[config.mk]
export PLATFORM = asap7
export DESIGN_NAME = controller_seq
export DESIGN_NICKNAME = d
export VERILOG_FILES = /design/src/rtl/controller_seq.sv
export SDC_FILE = /design/constraint.sdc
export NUM_CORES = 1
export LEC_CHECK = 0
export ABC_AREA = 1
export ABC_CLOCK_PERIOD_IN_PS = 350
export BUFFER_PORTS_ARGS = -buffer_cell BUFx2_ASAP7_75t_R
export CORE_AREA = 3 3 7.1 7.3
export CORNER = WC
export DETAILED_ROUTE_END_ITERATION = 8
export DIE_AREA = 0 0 10.1 10.3
export PLACE_DENSITY = 0.73
export SLEW_MARGIN = 10
export SYNTH_ARGS = -nofsm -noshare
export SYNTH_HDL_FRONTEND = slang
export SYNTH_SLANG_ARGS = --single-unit
[constraint.sdc]
# times in ps, capacitances in fF
create_clock -name clk -period 350 [get_ports clk]
set_input_delay 70 -clock clk [delete_from_list [all_inputs] [get_ports clk]]
set_output_delay 70 -clock clk [all_outputs]
set_load 5 [all_outputs]
[src/rtl/controller_seq.sv]
// VeriRisc control unit: owns an 8-phase sequencer and decodes opcode, phase and
// the accumulator zero flag into the datapath/memory strobes.
//
// state     | meaning
// PH_FETCH0 | drive PC address to memory
// PH_ADDR   | memory output enabled, instruction on bus
// PH_IR0    | load instruction register
// PH_IR1    | load IR; holds here until the fetch completes (mem_rdy)
// PH_INC    | increment PC; HLT raises halt and parks the machine
// PH_EX0    | execute, operand address phase
// PH_EX1    | execute, operand/data phase
// PH_EX2    | execute, completion; memory ops hold until mem_rdy
module controller_seq #(
  parameter int OPW     = 3,
  parameter bit WAIT_EN = 1'b1
) (
  input  logic           clk,
  input  logic           rst,
  input  logic           en,
  input  logic [OPW-1:0] opcode,
  input  logic           zero,
  input  logic           mem_rdy,
  input  logic           resume,
  output logic           sel,
  output logic           rd,
  output logic           ld_ir,
  output logic           inc_pc,
  output logic           halt,
  output logic           ld_pc,
  output logic           data_e,
  output logic           ld_ac,
  output logic           wr,
  output logic [2:0]     phase,
  output logic           halted,
  output logic           cycle_done
);

  typedef enum logic [2:0] {
    PH_FETCH0 = 3'd0,
    PH_ADDR   = 3'd1,
    PH_IR0    = 3'd2,
    PH_IR1    = 3'd3,
    PH_INC    = 3'd4,
    PH_EX0    = 3'd5,
    PH_EX1    = 3'd6,
    PH_EX2    = 3'd7
  } phase_t;

  localparam logic [2:0] OP_HLT = 3'd0;
  localparam logic [2:0] OP_SKZ = 3'd1;
  localparam logic [2:0] OP_ADD = 3'd2;
  localparam logic [2:0] OP_AND = 3'd3;
  localparam logic [2:0] OP_XOR = 3'd4;
  localparam logic [2:0] OP_LDA = 3'd5;
  localparam logic [2:0] OP_STO = 3'd6;
  localparam logic [2:0] OP_JMP = 3'd7;

  phase_t     phase_q, phase_d;
  logic       halted_q, halted_d;
  logic       rsvd;
  logic [2:0] op;
  logic       is_alu, is_sto, is_jmp, is_skz, is_hlt;
  logic       stall, advance;

  generate
    if (OPW > 3) begin : g_rsvd
      assign rsvd = |opcode[OPW-1:3];
    end else begin : g_no_rsvd
      assign rsvd = 1'b0;
    end
  endgenerate

  // Reserved opcodes fetch normally but never qualify as any executable class.
  assign op     = opcode[2:0];
  assign is_alu = !rsvd && (op == OP_ADD || op == OP_AND || op == OP_XOR || op == OP_LDA);
  assign is_sto = !rsvd && (op == OP_STO);
  assign is_jmp = !rsvd && (op == OP_JMP);
  assign is_skz = !rsvd && (op == OP_SKZ);
  assign is_hlt = !rsvd && (op == OP_HLT);

  always_comb begin
    phase_d    = phase_q;
    halted_d   = halted_q;
    stall      = 1'b0;
    sel        = 1'b0;
    rd         = 1'b0;
    ld_ir      = 1'b0;
    inc_pc     = 1'b0;
    halt       = 1'b0;
    ld_pc      = 1'b0;
    data_e     = 1'b0;
    ld_ac      = 1'b0;
    wr         = 1'b0;

    if (WAIT_EN && !mem_rdy) begin
      stall = (phase_q == PH_IR1) || (phase_q == PH_EX2 && (is_alu || is_sto));
    end
    advance = en && !halted_q && !stall;

    if (halted_q) begin
      if (resume) begin
        halted_d = 1'b0;
        phase_d  = PH_FETCH0;
      end
    end else if (advance) begin
      phase_d = phase_t'(phase_q + 3'd1);
      if (phase_q == PH_INC && is_hlt) halted_d = 1'b1;
    end

    cycle_done = rst && advance && (phase_q == PH_EX2);

    // Strobes are gated by reset so nothing fires while the async reset is held.
    if (rst && !halted_q) begin
      case (phase_q)
        PH_FETCH0: sel = 1'b1;
        PH_ADDR: begin
          sel = 1'b1;
          rd  = 1'b1;
        end
        PH_IR0, PH_IR1: begin
          sel   = 1'b1;
          rd    = 1'b1;
          ld_ir = 1'b1;
        end
        PH_INC: begin
          inc_pc = 1'b1;
          halt   = is_hlt;
        end
        PH_EX0: rd = is_alu;
        PH_EX1: begin
          rd     = is_alu;
          data_e = is_sto;
          ld_pc  = is_jmp;
          inc_pc = is_skz && zero;
        end
        PH_EX2: begin
          rd     = is_alu;
          ld_ac  = is_alu;
          data_e = is_sto;
          wr     = is_sto;
          ld_pc  = is_jmp;
        end
        default: ;
      endcase
    end
  end

  always_ff @(posedge clk or negedge rst) begin
    if (!rst) begin
      phase_q  <= PH_FETCH0;
      halted_q <= 1'b0;
    end else begin
      phase_q  <= phase_d;
      halted_q <= halted_d;
    end
  end

  assign phase  = phase_q;
  assign halted = halted_q;

endmodule

==> flow_metrics.py <==
metrics = {
    "critical_path": {
        "cp.required_ps": 280,
        "slowest_stage": "DFFASRHQNx1",
        "cp_cell_sequence": "INVx2, AND3x4, AND4x2, BUFx6f",
        "crit_type": "flip-flop to output port",
        "r2r-start": "phase[1]$_DFFE_PN0P_",
        "path_delay_family": "flip-flops",
        "cp_num_buf_inv": 2,
        "path_max_fanout": 5,
        "crit_start": "phase[1]$_DFFE_PN0P_",
        "crit_arrival_ps": 341,
        "start_kind": "flip-flop",
        "endpoint_kind": "output port",
        "slowest_delay_ps": 121,
    },
    "sta": {
        "hold_viol_final": 0,
        "max_slew_margin": 0.7149,
        "finClkSkew_ps": 2.051,
        "drv_slew": 0,
        "hold_ws_ps": 37.83,
        "fin_ws_ps": -61.46,
        "min_period_ps": 411.5,
        "rsz0062_at_grt": "yes",
        "post-route-period-util": 1.176,
        "tightest_slew_ps": 91.25,
        "max_freq_ghz": 2.430,
        "setup_viol": 14,
    },
    "yosys": {
        "synth.distinct_cells": 23,
        "syn-cell-area_um2": 6.707,
        "yosysWarnings": 1,
        "yosysSeqAreaShare": 0.2261,
        "avgSynthCellArea_um2": 0.1219,
        "ys_ff_latch": 4,
        "synthCells": 55,
    },
    "detailed_routing": {
        "vias": 661,
        "ant_nets": 0,
        "post_drt_wl_per_cell_um": 1.684,
        "drcViolationCount": 0,
        "first_pass_iters": 2,
        "wl_um": 229,
        "viasPerCell": 4.860,
        "first_iter_violations": 9,
    },
    "cells_and_area": {
        "synthToLayoutAreaGrowth_pct": 86.73,
        "n_antenna_cell": 0,
        "fin_nets": 117,
        "nFillCells": 90,
        "drive_gt1_frac": 0.6509,
        "final_area_um2": 12.52,
        "fin_util": 0.7636,
    },
    "clock_tree": {
        "cts-root-buf": "BUFx2",
        "path_clk_slew_ps": 14,
        "cts_tree": "done",
        "clock_sinks": 4,
        "clk_latency_ps": 50,
        "htreeDepth": 1,
        "cts_hold_buf": 0,
        "cts_buffers": 3,
        "clk_path_buf_depth": 2,
    },
    "power_and_ir_drop": {
        "finalPower_mw": 0.1592,
        "power_density_mw_per_mm2": 12710,
        "ir_worst_vdd_v": 0.004232,
        "p_leak_nw": 181.1,
    },
    "die": {
        "fp.dieH_um": 10.30,
        "boundaryPins": 23,
        "core-area_um2": 16.40,
        "dieArea_um2": 104.0,
        "die_w_um": 10.10,
        "rows": 15,
        "initial_utilization": 0.4089,
    },
    "global_routing": {
        "grt_use_total": 0.02542,
        "overflow": 0,
        "grt_pass1_wl_um": 332,
        "grt_pass1_vias": 676,
        "grt_max_degree": 7,
    },
    "flow_run": {
        "drv_cap": 0,
    },
    "placed_design": {
        "dpl_cell_area_um2": 10.22,
        "place_ws_ps": -16.23,
        "place_congestion": 0.5122,
        "portBuffers": 22,
        "dp_hpwl_um": 178.3,
    },
    "run_status": {
        "violations": "negative setup slack",
        "status": "finished with violations",
    },
    "min_path": {
        "min_path_type": "primary input to async pin",
    },
}
-- Yosys cell counts --
| cell type | instances | area [um^2] |
|---|---|---|
| AOI211x1 | 1 | 0.1750 |
| INVx2 | 3 | 0.1750 |
| AOI21x1 | 3 | 0.3499 |
| NOR2x1 | 7 | 0.6124 |
| INVx11 | 1 | 0.1895 |
| AND2x2 | 3 | 0.2624 |
| NAND2x1 | 4 | 0.3499 |
| AND4x1 | 1 | 0.1021 |
| NAND2x2 | 1 | 0.1458 |
| BUFx12f | 1 | 0.2624 |
| OR5x2 | 1 | 0.1312 |
| INVx1 | 4 | 0.1750 |
| TIEHIx1 | 1 | 0.04374 |
| OAI21x1 | 4 | 0.4666 |
| BUFx2 | 2 | 0.1458 |
| NAND3x1 | 1 | 0.1604 |
| XOR2x2 | 1 | 0.1604 |
| DFFASRHQNx1 | 4 | 1.516 |
| AND3x1 | 7 | 0.6124 |
| OA211x2 | 2 | 0.2333 |
| AND4x2 | 1 | 0.1166 |
| XOR2x1 | 1 | 0.1750 |
| NOR2x2 | 1 | 0.1458 |
-- layout make-up --
class,instances,area [um^2],share of cell area
Tap cell,30,0.8748,0.06985
Multi-Input combinational cell,39,4.461,0.3562
Clock buffer,3,0.2187,0.01746
Inverter,8,0.5686,0.04540
Tie cell,4,0.1750,0.01397
Timing Repair Buffer,48,4.709,0.3760
Sequential cell,4,1.516,0.1211
-- where the power goes --
group	internal (mW)	switching (mW)	leakage (nW)	total, mW
combinational	0.0671	0.0599	169	0.127
sequential	0.0159	0.00536	9.38	0.0213
clock	0.00669	0.00406	2.83	0.0108
-- placed cells by master (no fill, tap or decap) --
cell type / n
AND3x2: 1
BUFx6f: 10
AND2x2: 2
XOR2x2: 1
NAND2x1: 3
XOR2x1: 1
AND2x4: 1
TIEHIx1: 4
INVx2: 2
NOR2x2: 1
AND3x1: 5
NAND3x1: 1
OA211x2: 2
NAND2x2: 2
AOI21x1: 3
AND4x2: 2
INVx1: 4
BUFx2: 32
NOR2x1: 7
DFFASRHQNx1: 4
BUFx3: 7
INVx4: 1
OR5x2: 1
AND3x4: 1
AOI211x1: 1
INVx11: 1
OAI21x1: 4
BUFx12f: 2
-- worst paths after layout --
path | cells after the start | slack, ps | end
max | 4 | -61 | cycle_done
min | 2 | 38 | phase[1]$_DFFE_PN0P_
max reg2reg | 8 | -4 | halted$_DFF_PN0_
min reg2reg | 2 | 114 | phase[2]$_DFFE_PN0P_
max in group asynchronous | 2 | 296 | phase[2]$_DFFE_PN0P_
min in group clk | 4 | 60 | halted$_DFF_PN0_
-- cells by family after synthesis --
logic type                Yosys count  share of synthesized area
and+or+nand+nor                    27                     0.3935
xor gates and xnor gates            2                    0.05000
buffers and inverters              11                     0.1413
other                               1                   0.006522
AOI/OAI and AO/OA                  10                     0.1826
DFF                                 4                     0.2261
-- registers in the layout (all words and copies together) (netlist names) --
register  cells
phase         3
halted        1
-- routing by layer --
metal / GRT usage / vias up / wire length, um
M7: 0 / - / 0
M6: 0 / 0 / 0
M5: 0.01596 / 0 / 20
M4: 0.02318 / 16 / 34
M3: 0.04851 / 40 / 113
M2: 0.03823 / 327 / 60
M1: - / 278 / -
-- per-stage QoR --
stage	std cells	TNS, ps
after floorplan	58	-49.59
after global placement	123	-45.48
after detailed placement	123	-65.60
after CTS	132	-417.8
after global routing	136	-572.6
final	136	-462.6
-- worst reg2reg max path, stage delays in order (launching register included) --
cell,delay [ps]
DFFASRHQNx1,115
NOR2x2,32
INVx2,18
NOR2x1,18
OAI21x1,15
BUFx2,47
NAND2x2,26
BUFx3,33
OAI21x1,16
-- timing repair --
item | 4_1_cts | 5_1_grt
setup buffers | 7 | 5
endpoints found under the hold margin | 0 | 0
setup endpoints to repair | 13 | 13
gates resized for setup | 27 | 15
pin swaps | 8 | 6
Power figures use the tool's default switching activity.
